[src/rtl/acq_window_sched.sv]
// ---------------------------------------------------------------------------
// acq_window_sched
//   Sequencer for the pulse-counter datapath. For every requested window it
//   clears the counters, runs a fixed-length count window, waits for the
//   counters to report done, and then emits a one-cycle snapshot strobe with
//   an incrementing sequence number so the rocket readout can latch a
//   coherent count frame. Frame overruns and missing counter-done are
//   reported as sticky error flags.
//
//   Optional feature macro: ACQ_SEQ_STIM_EN
//     defined   -> stimulus divider producing stim_pulse during COUNT
//     undefined -> stim_pulse tied low, no divider logic
//
// Ports
//   clk50        in   system clock (50 MHz)
//   gse_resetn   in   asynchronous active-low reset
//   enable       in   level, 0 aborts any window and holds IDLE
//   free_run     in   level, 1 = back-to-back windows without frame_strobe
//   frame_strobe in   1-cycle window request from the readout
//   cnt_done     in   counters finished accumulating
//   stim_cmd     in   synchronized stimulus command
//   err_clr      in   1-cycle pulse clearing the sticky errors
//   cnt_clr      out  counter clear, high during CLEAR
//   cnt_start    out  counter enable, high during COUNT
//   snap         out  1-cycle "counts valid, latch now" strobe
//   seq_num      out  [7:0] window sequence number, visible with snap
//   busy         out  high in every state except IDLE
//   err_overrun  out  sticky: frame_strobe while a window was in progress
//   err_timeout  out  sticky: cnt_done missing within DONE_TMO cycles
//   stim_pulse   out  1-cycle stimulus pulse
// ---------------------------------------------------------------------------
module acq_window_sched #(
  parameter int unsigned WIN_CYCLES = 50000,
  parameter int unsigned CLR_CYCLES = 2,
  parameter int unsigned DONE_TMO   = 255,
  parameter int unsigned STIM_DIV   = 500
) (
  input  logic       clk50,
  input  logic       gse_resetn,
  input  logic       enable,
  input  logic       free_run,
  input  logic       frame_strobe,
  input  logic       cnt_done,
  input  logic       stim_cmd,
  input  logic       err_clr,
  output logic       cnt_clr,
  output logic       cnt_start,
  output logic       snap,
  output logic [7:0] seq_num,
  output logic       busy,
  output logic       err_overrun,
  output logic       err_timeout,
  output logic       stim_pulse
);

  typedef enum logic [2:0] {
    S_IDLE      = 3'd0,
    S_CLEAR     = 3'd1,
    S_COUNT     = 3'd2,
    S_WAIT_DONE = 3'd3,
    S_SNAP      = 3'd4
  } state_t;

  // The shared down-counter is loaded with (length - 1) on state entry, so a
  // state lasts exactly "length" cycles when it exits on counter == 0.
  localparam logic [19:0] CLR_LOAD = 20'(CLR_CYCLES - 1);
  localparam logic [19:0] WIN_LOAD = 20'(WIN_CYCLES - 1);
  localparam logic [19:0] TMO_LOAD = 20'(DONE_TMO - 1);

  state_t      state_r, state_nxt;
  logic [19:0] cnt_r, cnt_nxt;
  logic        set_timeout_s;
  logic        set_overrun_s;
  logic        cnt_clr_r, cnt_start_r, snap_r, busy_r;
  logic        err_overrun_r, err_timeout_r;
  logic [7:0]  seq_num_r;

  // Next-state, window-counter and error-event decode.
  always_comb begin
    state_nxt     = state_r;
    cnt_nxt       = cnt_r;
    set_timeout_s = 1'b0;
    set_overrun_s = frame_strobe &&
                    ((state_r == S_CLEAR) || (state_r == S_COUNT) ||
                     (state_r == S_WAIT_DONE));
    if (!enable) begin
      state_nxt = S_IDLE;
    end else begin
      case (state_r)
        S_IDLE: begin
          if (frame_strobe || free_run) begin
            state_nxt = S_CLEAR;
            cnt_nxt   = CLR_LOAD;
          end else begin
            state_nxt = S_IDLE;
          end
        end
        S_CLEAR: begin
          if (cnt_r == 20'd0) begin
            state_nxt = S_COUNT;
            cnt_nxt   = WIN_LOAD;
          end else begin
            cnt_nxt = cnt_r - 20'd1;
          end
        end
        S_COUNT: begin
          if (cnt_r == 20'd0) begin
            state_nxt = S_WAIT_DONE;
            cnt_nxt   = TMO_LOAD;
          end else begin
            cnt_nxt = cnt_r - 20'd1;
          end
        end
        S_WAIT_DONE: begin
          if (cnt_done) begin
            state_nxt = S_SNAP;
          end else if (cnt_r == 20'd0) begin
            state_nxt     = S_IDLE;
            set_timeout_s = 1'b1;
          end else begin
            cnt_nxt = cnt_r - 20'd1;
          end
        end
        S_SNAP: begin
          // A strobe arriving in SNAP is accepted as the next request.
          if (free_run || frame_strobe) begin
            state_nxt = S_CLEAR;
            cnt_nxt   = CLR_LOAD;
          end else begin
            state_nxt = S_IDLE;
          end
        end
        default: begin
          state_nxt = S_IDLE;
        end
      endcase
    end
  end

  // State, counter and registered output decode of the next state.
  always_ff @(posedge clk50 or negedge gse_resetn) begin
    if (!gse_resetn) begin
      state_r       <= S_IDLE;
      cnt_r         <= 20'd0;
      cnt_clr_r     <= 1'b0;
      cnt_start_r   <= 1'b0;
      snap_r        <= 1'b0;
      busy_r        <= 1'b0;
      seq_num_r     <= 8'd0;
      err_overrun_r <= 1'b0;
      err_timeout_r <= 1'b0;
    end else begin
      state_r     <= state_nxt;
      cnt_r       <= cnt_nxt;
      cnt_clr_r   <= (state_nxt == S_CLEAR);
      cnt_start_r <= (state_nxt == S_COUNT);
      snap_r      <= (state_nxt == S_SNAP);
      busy_r      <= (state_nxt != S_IDLE);
      if (state_nxt == S_SNAP) begin
        seq_num_r <= seq_num_r + 8'd1;
      end
      // A new error event dominates a simultaneous clear.
      err_overrun_r <= set_overrun_s | (err_overrun_r & ~err_clr);
      err_timeout_r <= set_timeout_s | (err_timeout_r & ~err_clr);
    end
  end

  assign cnt_clr     = cnt_clr_r;
  assign cnt_start   = cnt_start_r;
  assign snap        = snap_r;
  assign busy        = busy_r;
  assign seq_num     = seq_num_r;
  assign err_overrun = err_overrun_r;
  assign err_timeout = err_timeout_r;

`ifdef ACQ_SEQ_STIM_EN
  localparam logic [15:0] STIM_LAST = 16'(STIM_DIV - 1);

  logic [15:0] stim_cnt_r;
  logic        stim_pulse_r;
  logic        stim_cond_s;
  logic        stim_hit_s;

  // The divider only runs while counting with the command active, so the
  // first pulse lands STIM_DIV cycles after whichever of the two came last.
  assign stim_cond_s = (state_r == S_COUNT) && stim_cmd;
  assign stim_hit_s  = stim_cond_s && (stim_cnt_r == STIM_LAST);

  // Stimulus divider and registered pulse, suppressed when COUNT is ending.
  always_ff @(posedge clk50 or negedge gse_resetn) begin
    if (!gse_resetn) begin
      stim_cnt_r   <= 16'd0;
      stim_pulse_r <= 1'b0;
    end else begin
      if (!stim_cond_s || stim_hit_s) begin
        stim_cnt_r <= 16'd0;
      end else begin
        stim_cnt_r <= stim_cnt_r + 16'd1;
      end
      stim_pulse_r <= stim_hit_s && (state_nxt == S_COUNT);
    end
  end

  assign stim_pulse = stim_pulse_r;
`else
  logic unused_stim_s;
  assign unused_stim_s = stim_cmd;
  assign stim_pulse    = 1'b0;
`endif

endmodule

[config.mk]
export PLATFORM = asap7
export DESIGN_NAME = acq_window_sched
export DESIGN_NICKNAME = d
export VERILOG_FILES = /design/src/rtl/acq_window_sched.sv
export SDC_FILE = /design/constraint.sdc
export NUM_CORES = 1
export LEC_CHECK = 0
export ABC_CLOCK_PERIOD_IN_PS = 530
export BUFFER_PORTS_ARGS = -buffer_cell BUFx4_ASAP7_75t_R
export CORE_UTILIZATION = 55
export CORNER = WC
export CTS_BUF_LIST = BUFx8_ASAP7_75t_R
export CTS_CLUSTER_DIAMETER = 8
export DETAILED_ROUTE_END_ITERATION = 12
export PLACE_DENSITY = 0.76
export SLEW_MARGIN = 40
export SYNTH_ARGS = -nofsm -noshare
export SYNTH_HDL_FRONTEND = slang
export SYNTH_SLANG_ARGS = --single-unit
[constraint.sdc]
# times in ps, capacitances in fF
create_clock -name clk50 -period 530 [get_ports clk50]
set_input_delay 26.5 -clock clk50 [delete_from_list [all_inputs] [get_ports clk50]]
set_output_delay 26.5 -clock clk50 [all_outputs]
set_load 2 [all_outputs]
==> results.sh, run 1 <==
export IMPL_htree_levels=2
export IMPL_synth_top_area_share_pct=41.14
export IMPL_drtIter0Drc=49
export IMPL_cts_buffer_depth=2
export IMPL_total_power_mw=0.3763
export IMPL_ios=23
export IMPL_r2r_start="cnt_r[1]$_DFFE_PN0P_"
export IMPL_period_share_pct=94.36
export IMPL_worstPathArrival_ps=539
export IMPL_synthTopCellsByArea="DFFASRHQNx1, AND3x1, OAI22x1, INVx1, OA211x2"
export IMPL_cts_resized=0
export IMPL_yosysWarnings=1
export IMPL_syn_inst=234
export IMPL_setup_ws_ps=29.87
export IMPL_rows=28
export IMPL_crit_path_max_fanout=10
export IMPL_cellLeakagePower_nw=396.7
export IMPL_clockPowerShare_pct=14.0
export IMPL_vias_per_cell=6.721
export IMPL_start_util_pct=56.82
export IMPL_finalHoldViolations=3
export IMPL_root_buffer="BUFx8"
export IMPL_ir_drop_uv=2547
export IMPL_drc=0
export IMPL_drive_gt1_share_pct=32.01
export IMPL_syn_area_sq_um=33.17
export IMPL_die_y_um=9.765
export IMPL_maxCapViolCount=0
export IMPL_min_path_type="input port to asynchronous set/reset pin"
export IMPL_powerDensity_nw_per_um2=9475
export IMPL_p_int_mw=0.2229
export IMPL_firstDrtPassIters=3
export IMPL_antenna_cells=0
export IMPL_grt_setup_unrepaired="no"
export IMPL_grt_first_pass_wirelength_um=1022
export IMPL_post_cts_setup_buffer_count=0
export IMPL_cts_buffers=5
export IMPL_path_cells="AND5x2 > AND4x1 > AND3x1 > OA31x2 > OA21x2"
export IMPL_wl_um=599
export IMPL_final_setup_viol_count=0
export IMPL_yosys_register_bits=36
export IMPL_core_sq_um=58.38
export IMPL_holdWs_ps=-0.9766
export IMPL_combPwrFrac_pct=60.1
export IMPL_routedWlPerCell_um=1.669
export IMPL_status="complete, but fails checks"
export IMPL_max_freq_mhz=1999
export IMPL_nFillCells=324
export IMPL_vias=2413
export IMPL_finalWeightedCongestion=0.5128
export IMPL_dp_hpwl_um=438.5
export IMPL_cp_slowest_cell="DFFASRHQNx1"
export IMPL_area_growth_pct=19.74
export IMPL_finClkSkew_ps=3.590
export IMPL_synthDistinctLibCells=35
export IMPL_tightest_slew_ps=141.1
export IMPL_fp_dieW_um=9.765
export IMPL_clk_pin_slew_worst_paths_ps=22
export IMPL_ant_nets=0
export IMPL_synth_area_leader_cell="DFFASRHQNx1"
export IMPL_critPathLaunchType="flip-flop"
export IMPL_period_needed_ps=500.1
export IMPL_seq_area_frac_synth_pct=41.14
export IMPL_tritoncts="built"
export IMPL_clock_latency_ps=68
export IMPL_dieArea_sq_um=95.36
export IMPL_final_nets=310
export IMPL_grt_overflow=0
export IMPL_sw_frac_of_total_pct=40.67
export IMPL_synth_flop_cell="DFFASRHQNx1"
export IMPL_violations="negative hold slack"
export IMPL_cp_end_kind="flip-flop"
export IMPL_final_max_slew_viol_count=0
export IMPL_grt_pass1_vias=2210
export IMPL_pre_cts_slack_ps=33.60
export IMPL_layout_common_cells="INVx1, DFFASRHQNx1, TIEHIx1"
export IMPL_async_flop_share_pct=100.0
export IMPL_switching_power_mw=0.1530
export IMPL_worst_path_largest_cell_delay_ps=111
export IMPL_crit_path_start="cnt_r[1]$_DFFE_PN0P_"
export IMPL_grt_max_degree=37
export IMPL_crit_type="flip-flop to flip-flop"
export IMPL_port_buffers=20
export IMPL_crit_required_ps=569
export IMPL_slew_headroom_pct=55.90
export IMPL_avgSynthCellArea_sq_um=0.1417
export IMPL_cts_sinks=36
export IMPL_setup_tns_ps=0
export IMPL_power_share_sequential_pct=25.9
export IMPL_grt_total_usage_pct=8.119
-- state kept, by name, summed over array words and instances (netlist names) --
register,flops
busy,1
cnt_clr,1
cnt_r,20
cnt_start,1
err_overrun,1
err_timeout,1
seq_num,8
snap,1
state_r,2
-- final timing paths --
path | endpoint | slack, ps | cells after the start
setup reg to reg | cnt_r[16]$_DFFE_PN0P_ | 30 | 5
setup / recovery | cnt_r[16]$_DFFE_PN0P_ | 30 | 5
max in group asynchronous | seq_num[0]$_DFFE_PN0P_ | 486 | 2
hold reg to reg | cnt_r[7]$_DFFE_PN0P_ | 86 | 1
hold / removal | cnt_start$_DFF_PN0_ | -1 | 2
min in group clk50 | cnt_clr$_DFF_PN0_ | 2 | 2
-- worst max-delay path: cells and delay by family (launching register included) --
kind,cells,cell delay [ps]
AND/OR/NAND/NOR,3,251
flip-flops,1,111
AO/OA/AOI/OAI,2,106
-- power by group through the flow --
| stage | Sequential (mW) | Combinational [mW] | Clock (mW) |
|---|---|---|---|
| floorplan | 0.101 | 0.185 | 0 |
| global placement | 0.0980 | 0.222 | 0 |
| CTS | 0.0975 | 0.225 | 0.0532 |
| global route | 0.0990 | 0.237 | 0.0547 |
| finish | 0.0975 | 0.226 | 0.0525 |
| detailed placement | 0.0986 | 0.224 | 0 |
-- synthesized netlist by cell type (4+ instances only) --
master,n
DFFASRHQNx1,36
INVx1,36
AND3x1,19
AND2x2,13
OAI22x1,11
AO21x1,10
NAND2x1,10
OA211x2,10
OR3x1,10
AND4x1,9
BUFx2,8
OA21x2,8
AND5x1,6
BUFx3,5
OA31x2,5
XNOR2x2,5
AOI21x1,4
-- per-stage QoR --
step	area, sq um	std cells	util, %
final	39.72	359	68.03
after global routing	39.72	359	68.03
after CTS	39.54	357	67.73
after detailed placement	38.30	348	65.61
after global placement	38.30	348	65.61
after floorplan	34.70	269	-
-- layout make-up --
cell class,instances,area [sq um],share of cell area (%)
Clock buffer,6,1.050,2.643
Clock inverter,2,0.1166,0.2937
Inverter,37,1.648,4.148
Multi-Input combinational cell,143,16.33,41.12
Sequential cell,36,13.65,34.36
Tap cell,56,1.633,4.112
Tie cell,37,1.618,4.075
Timing Repair Buffer,42,3.674,9.251
-- logic make-up (layout without fill, tap and decap cells) --
kind of cell	Yosys count	after routing	synth area share (%)
other	2	37	0.2637
AND/OR/NAND/NOR	81	81	24.57
XOR/XNOR	7	7	3.429
buffers and inverters	53	87	9.363
AO/OA/AOI/OAI	55	55	21.23
flip-flops	36	36	41.14
-- metal layers --
layer	vias up	global-route usage, %	routed length, um
M1	919	-	-
M2	1331	19.56	236
M3	141	15.44	295
M4	22	2.024	49
M5	0	2.814	18
M6	0	0	0
M7	-	0	0
-- what timing repair did --
| action | CTS | global route |
|---|---|---|
| endpoints found under the setup margin | 0 | 0 |
| endpoints found under the hold margin | 36 | 0 |
| hold buffers | 1 | 0 |
(Power assumes the default switching activity.)
==> run 2: changes to the inputs <==
CORE_UTILIZATION = 45   (was 55)
PLACE_DENSITY = 0.65   (was 0.76)
==> run 2 against run 1 <==
- the run now ends clean
- utilization decreased by 12 points
- sequential share of layout area decreased by 0.37 points
- highest routed layer unchanged
- cell count increased by 2.8%
- register-to-register slack improved by 5 ps
- critical path type unchanged
- largest cell class unchanged
- first-iteration DRC count decreased by 6.1%
- sequential power decreased by 2.2%
- hold slack improved by 5.1 ps
- via count decreased by 0.41%
- worst setup slack improved by 5.3 ps
- non-clock buffer count increased by 4
- largest power group unchanged
==> results.sh, run 2 (synthesized netlist as in run 1, its figures left out) <==
export IMPL_final_nets=314
export IMPL_total_power_mw=0.3749
export IMPL_dieArea_sq_um=112.0
export IMPL_crit_path_max_fanout=10
export IMPL_area_growth_pct=21.06
export IMPL_finClkSkew_ps=2.979
export IMPL_post_cts_setup_buffer_count=0
export IMPL_worstPathArrival_ps=533
export IMPL_routedWlPerCell_um=1.653
export IMPL_layout_common_cells="INVx1, DFFASRHQNx1, TIEHIx1"
export IMPL_drtIter0Drc=46
export IMPL_clock_latency_ps=67
export IMPL_ir_drop_uv=2205
export IMPL_grt_overflow=0
export IMPL_cts_resized=0
export IMPL_worstHoldStart="err_clr"
export IMPL_path_cells="AND5x2 > AND4x1 > AND3x1 > OA31x2 > OA21x2"
export IMPL_root_buffer="BUFx8"
export IMPL_final_common_cell="INVx1"
export IMPL_final_max_slew_viol_count=0
export IMPL_slew_headroom_pct=55.02
export IMPL_finalWeightedCongestion=0.5302
export IMPL_cellLeakagePower_nw=399.5
export IMPL_powerDensity_nw_per_um2=9336
export IMPL_cts_sinks=36
export IMPL_hold_path_depth=3
export IMPL_r2r_start="cnt_r[3]$_DFFE_PN0P_"
export IMPL_max_freq_mhz=2021
export IMPL_die_y_um=10.59
export IMPL_m3_length_um=295
export IMPL_switching_power_mw=0.1516
export IMPL_wl_m2_um=244
export IMPL_min_path_type="input port to flip-flop"
export IMPL_reg2reg_depth=5
export IMPL_wl_um=610
export IMPL_sw_frac_of_total_pct=40.44
export IMPL_clk_pin_slew_worst_paths_ps=22
export IMPL_ff2ff_setup_slack_ps=35
export IMPL_drive_gt1_share_pct=32.25
export IMPL_crit_required_ps=568
export IMPL_dp_hpwl_um=443.2
export IMPL_critPathLaunchType="flip-flop"
export IMPL_port_buffers=20
export IMPL_place_area_sq_um=38.70
export IMPL_tightest_slew_ps=143.9
export IMPL_period_needed_ps=494.8
export IMPL_cp_end_kind="flip-flop"
export IMPL_grt_first_pass_wirelength_um=1005
export IMPL_finalHoldViolations=0
export IMPL_crit_type="flip-flop to flip-flop"
export IMPL_vias=2403
export IMPL_drc=0
export IMPL_period_share_pct=93.36
export IMPL_m4_length_um=49
export IMPL_combPwrFrac_pct=60.8
export IMPL_fp_dieW_um=10.59
export IMPL_fin_area_sq_um=40.15
export IMPL_whs_endpoint="err_overrun$_DFF_PN0_"
export IMPL_r2r_end="cnt_r[16]$_DFFE_PN0P_"
export IMPL_status="completed"
export IMPL_top_layer_used="M5"
export IMPL_multi_input_area_sq_um=16.33
export IMPL_core_sq_um=71.41
export IMPL_final_setup_viol_count=0
export IMPL_antenna_cells=0
export IMPL_power_share_sequential_pct=25.4
export IMPL_maxCapViolCount=0
export IMPL_cts_buffer_depth=2
export IMPL_clockPowerShare_pct=13.8
export IMPL_grt_setup_unrepaired="no"
export IMPL_rows=31
export IMPL_tritoncts="built"
export IMPL_cts_buffers=5
export IMPL_grt_max_degree=37
export IMPL_seq_area_sq_um=13.65
export IMPL_ant_nets=0
export IMPL_top_register="cnt_r"
export IMPL_start_util_pct=46.45
export IMPL_worst_path_largest_cell_delay_ps=106
export IMPL_htree_levels=2
export IMPL_setup_tns_ps=0
export IMPL_nFillCells=388
export IMPL_p_int_mw=0.2229
export IMPL_ios=23
export IMPL_cp_slowest_cell="AND3x1"
export IMPL_grt_total_usage_pct=6.989
export IMPL_grt_pass1_vias=2227
export IMPL_largest_reg_flops=20
export IMPL_vias_per_cell=6.512
export IMPL_firstDrtPassIters=3
==> run 2: cell types whose count changed in the layout (fill, tap and decap cells not counted) <==
cell and delta:
BUFx2 +4, INVx1 +2, INVx2 -2
==> run 2: per-layer routing <==
metal  global-route usage [%]  vias up
M4                      2.504       21
M6                          0        0
M7                          0        -
M2                      15.90     1343
M5                      2.378        0
M1                          -      929
M3                      13.46      110
==> run 2: critical path, delay by kind of cell, from the launching register on <==
family             cells  cell delay (ps)
and+or+nand+nor        3              255
AOI/OAI and AO/OA      2              106
DFF                    1              103
==> run 2: power by group through the flow <==
stage	Clock [mW]	Sequential, mW	Combinational [mW]
after detailed placement	0	0.0962	0.227
after global placement	0	0.0961	0.225
after CTS	0.0526	0.0953	0.227
final	0.0518	0.0954	0.228
after global routing	0.0545	0.0967	0.239
after floorplan	0	0.101	0.185
==> run 2: final cells by class <==
type	instances	share of cell area [%]
clock buffer	6	2.614
sequential	36	33.99
timing repair buffer	46	9.877
tie	37	4.031
clock inverter	2	0.2179
tap	62	4.503
inverter	37	4.103
multi-input combinational	143	40.67
==> run 2: how the worst max path moves through the flow <==
stage               slack (ps)                    end  depth (start not counted)                  from
floorplan                   59   cnt_r[2]$_DFFE_PN0P_                          8  cnt_r[0]$_DFFE_PN0P_
global placement            38  cnt_r[13]$_DFFE_PN0P_                          5  cnt_r[3]$_DFFE_PN0P_
detailed placement          37  cnt_r[16]$_DFFE_PN0P_                          5  cnt_r[3]$_DFFE_PN0P_
CTS                         35  cnt_r[16]$_DFFE_PN0P_                          5  cnt_r[3]$_DFFE_PN0P_
global route                18  cnt_r[16]$_DFFE_PN0P_                          5  cnt_r[7]$_DFFE_PN0P_
finish                      35  cnt_r[16]$_DFFE_PN0P_                          5  cnt_r[3]$_DFFE_PN0P_
==> run 2: per-stage QoR <==
stage               hold WS [ps]  std cells  setup slack [ps]  utilization (%)
finish                     4.124        369             35.17            56.23
global route               2.173        369             17.93            56.23
CTS                       0.4846        366             34.61            55.88
detailed placement         62.39        357             36.68            54.19
global placement           62.09        357             37.77            54.19
floorplan                 -1.748        269             58.88                -
==> run 2: what timing repair did <==
action                                  CTS  global route
endpoints found under the hold margin    36             1
endpoints found under the setup margin    0             0
hold buffers                              1             1
==> run 3: changes to the inputs <==
CORE_ASPECT_RATIO = 0.5   (was default)
==> run 3 against run 2 <==
- global-route usage increased by 0.10 points
- highest routed layer unchanged
- largest power group unchanged
- register-to-register slack got worse by 6 ps
- critical endpoint unchanged
- total power decreased by 0.83%
- clock power decreased by 6.9%
- utilization decreased by 1.4 points
- critical path type unchanged
- worst setup slack got worse by 6.1 ps
- sequential share of layout area increased by 0.65 points
- combinational power about the same
- via count increased by 0.42%
==> results.sh, run 3 (synthesized netlist as in run 1, its figures left out) <==
export IMPL_largest_reg_flops=20
export IMPL_place_area_sq_um=38.20
export IMPL_finalHoldViolations=0
export IMPL_layout_common_cells="INVx1, DFFASRHQNx1, TIEHIx1"
export IMPL_m3_length_um=289
export IMPL_port_buffers=20
export IMPL_critPathLaunchType="flip-flop"
export IMPL_final_max_slew_viol_count=0
export IMPL_root_buffer="BUFx8"
export IMPL_pre_cts_slack_ps=38.35
export IMPL_die_y_um=8.071
export IMPL_status="completed"
export IMPL_cts_buffer_depth=2
export IMPL_min_path_type="input port to flip-flop"
export IMPL_period_needed_ps=500.9
export IMPL_htree_levels=2
export IMPL_routedWlPerCell_um=1.814
export IMPL_ir_drop_uv=3561
export IMPL_ios=23
export IMPL_m4_length_um=69
export IMPL_clk_pin_slew_worst_paths_ps=22
export IMPL_worstPathArrival_ps=539
export IMPL_final_setup_viol_count=0
export IMPL_use_m3_pct=12.71
export IMPL_grt_first_pass_wirelength_um=1037
export IMPL_dieArea_sq_um=114.1
export IMPL_tightest_slew_ps=145.7
export IMPL_cts_sinks=36
export IMPL_final_common_cell="INVx1"
export IMPL_nFillCells=400
export IMPL_crit_type="flip-flop to flip-flop"
export IMPL_drc=0
export IMPL_grt_busiest_layer="M2"
export IMPL_powerDensity_nw_per_um2=9437
export IMPL_finalWeightedCongestion=0.5318
export IMPL_cp_end_kind="flip-flop"
export IMPL_rows=22
export IMPL_grt_overflow=0
export IMPL_max_freq_mhz=1996
export IMPL_maxCapViolCount=0
export IMPL_wl_um=633
export IMPL_cellLeakagePower_nw=394.2
export IMPL_drive_gt1_share_pct=32.13
export IMPL_vias=2413
export IMPL_crit_path_max_fanout=10
export IMPL_final_nets=312
export IMPL_area_growth_pct=18.77
export IMPL_wl_m2_um=261
export IMPL_drtIter0Drc=62
export IMPL_setup_ws_ps=29.10
export IMPL_fin_area_sq_um=39.40
export IMPL_start_util_pct=46.16
export IMPL_ant_nets=0
export IMPL_finClkSkew_ps=3.069
export IMPL_grt_util_m4_pct=2.938
export IMPL_vias_per_cell=6.914
export IMPL_period_share_pct=94.51
export IMPL_tritoncts="built"
export IMPL_gr_usage_m2_pct=17.47
export IMPL_grt_max_degree=37
export IMPL_grt_setup_unrepaired="no"
export IMPL_core_sq_um=71.85
export IMPL_crit_required_ps=568
export IMPL_top_register="cnt_r"
export IMPL_cts_buffers=5
export IMPL_grt_total_usage_pct=7.089
export IMPL_dp_hpwl_um=475.8
export IMPL_post_cts_setup_buffer_count=0
export IMPL_slew_headroom_pct=54.47
export IMPL_grt_pass1_vias=2225
export IMPL_setup_tns_ps=0
export IMPL_clock_latency_ps=67
export IMPL_firstDrtPassIters=4
export IMPL_fp_dieW_um=14.14
export IMPL_antenna_cells=0
run 3: through the flow:
step	total power [mW]	cells	util [%]	hold WS, ps
6_report	0.3718	349	54.83	4.382
5_1_grt	0.3851	349	54.83	3.319
3_5_place_dp	0.3219	339	53.17	62.27
4_1_cts	0.3712	349	54.83	3.804
2_1_floorplan	0.2858	269	-	-1.748
3_3_place_gp	0.3195	337	52.92	61.61
run 3: area by class of cell:
class / instances / area (sq um) / share of cell area [%]
well taps: 44 / 1.283 / 3.257
tie cells: 37 / 1.618 / 4.108
clock buffers: 5 / 0.8748 / 2.221
repair buffers: 44 / 3.820 / 9.697
inverters: 37 / 1.648 / 4.182
clock inverters: 3 / 0.1750 / 0.4441
multi-input cells: 143 / 16.33 / 41.45
flip-flops and latches: 36 / 13.65 / 34.64
run 3: routing by layer:
layer | vias up | share of wire (%)
M6 | 0 | 0
M1 | 924 | -
M3 | 128 | 46
M7 | - | 0
M5 | 0 | 2.1
M4 | 14 | 11
M2 | 1347 | 41
run 3: path summary, 6_finish.rpt:
path	cells after the start	slack, ps	from	endpoint
min in group asynchronous	2	6	gse_resetn	cnt_r[18]$_DFFE_PN0P_
hold / removal	3	4	err_clr	err_overrun$_DFF_PN0_
hold reg to reg	1	87	cnt_r[7]$_DFFE_PN0P_	cnt_r[7]$_DFFE_PN0P_
max in group asynchronous	2	488	gse_resetn	state_r[0]$_DFF_PN0_
setup / recovery	5	29	cnt_r[1]$_DFFE_PN0P_	cnt_r[16]$_DFFE_PN0P_
setup reg to reg	5	29	cnt_r[1]$_DFFE_PN0P_	cnt_r[16]$_DFFE_PN0P_
run 3: worst max-delay path, cell delays in order (launching register included):
cell and delay (ps):
DFFASRHQNx1 111, AND5x2 64, AND4x1 81, AND3x1 108, OA31x2 74, OA21x2 31
run 3: power by group:
part | internal [mW] | switching [mW]
combinational | 0.111 | 0.114
clock | 0.0263 | 0.0219
sequential | 0.0803 | 0.0178
run 3: what timing repair did:
action                                 in CTS  in global routing
resized for setup                           0                  0
hold buffers                                2                  0
endpoints found under the hold margin      37                  0
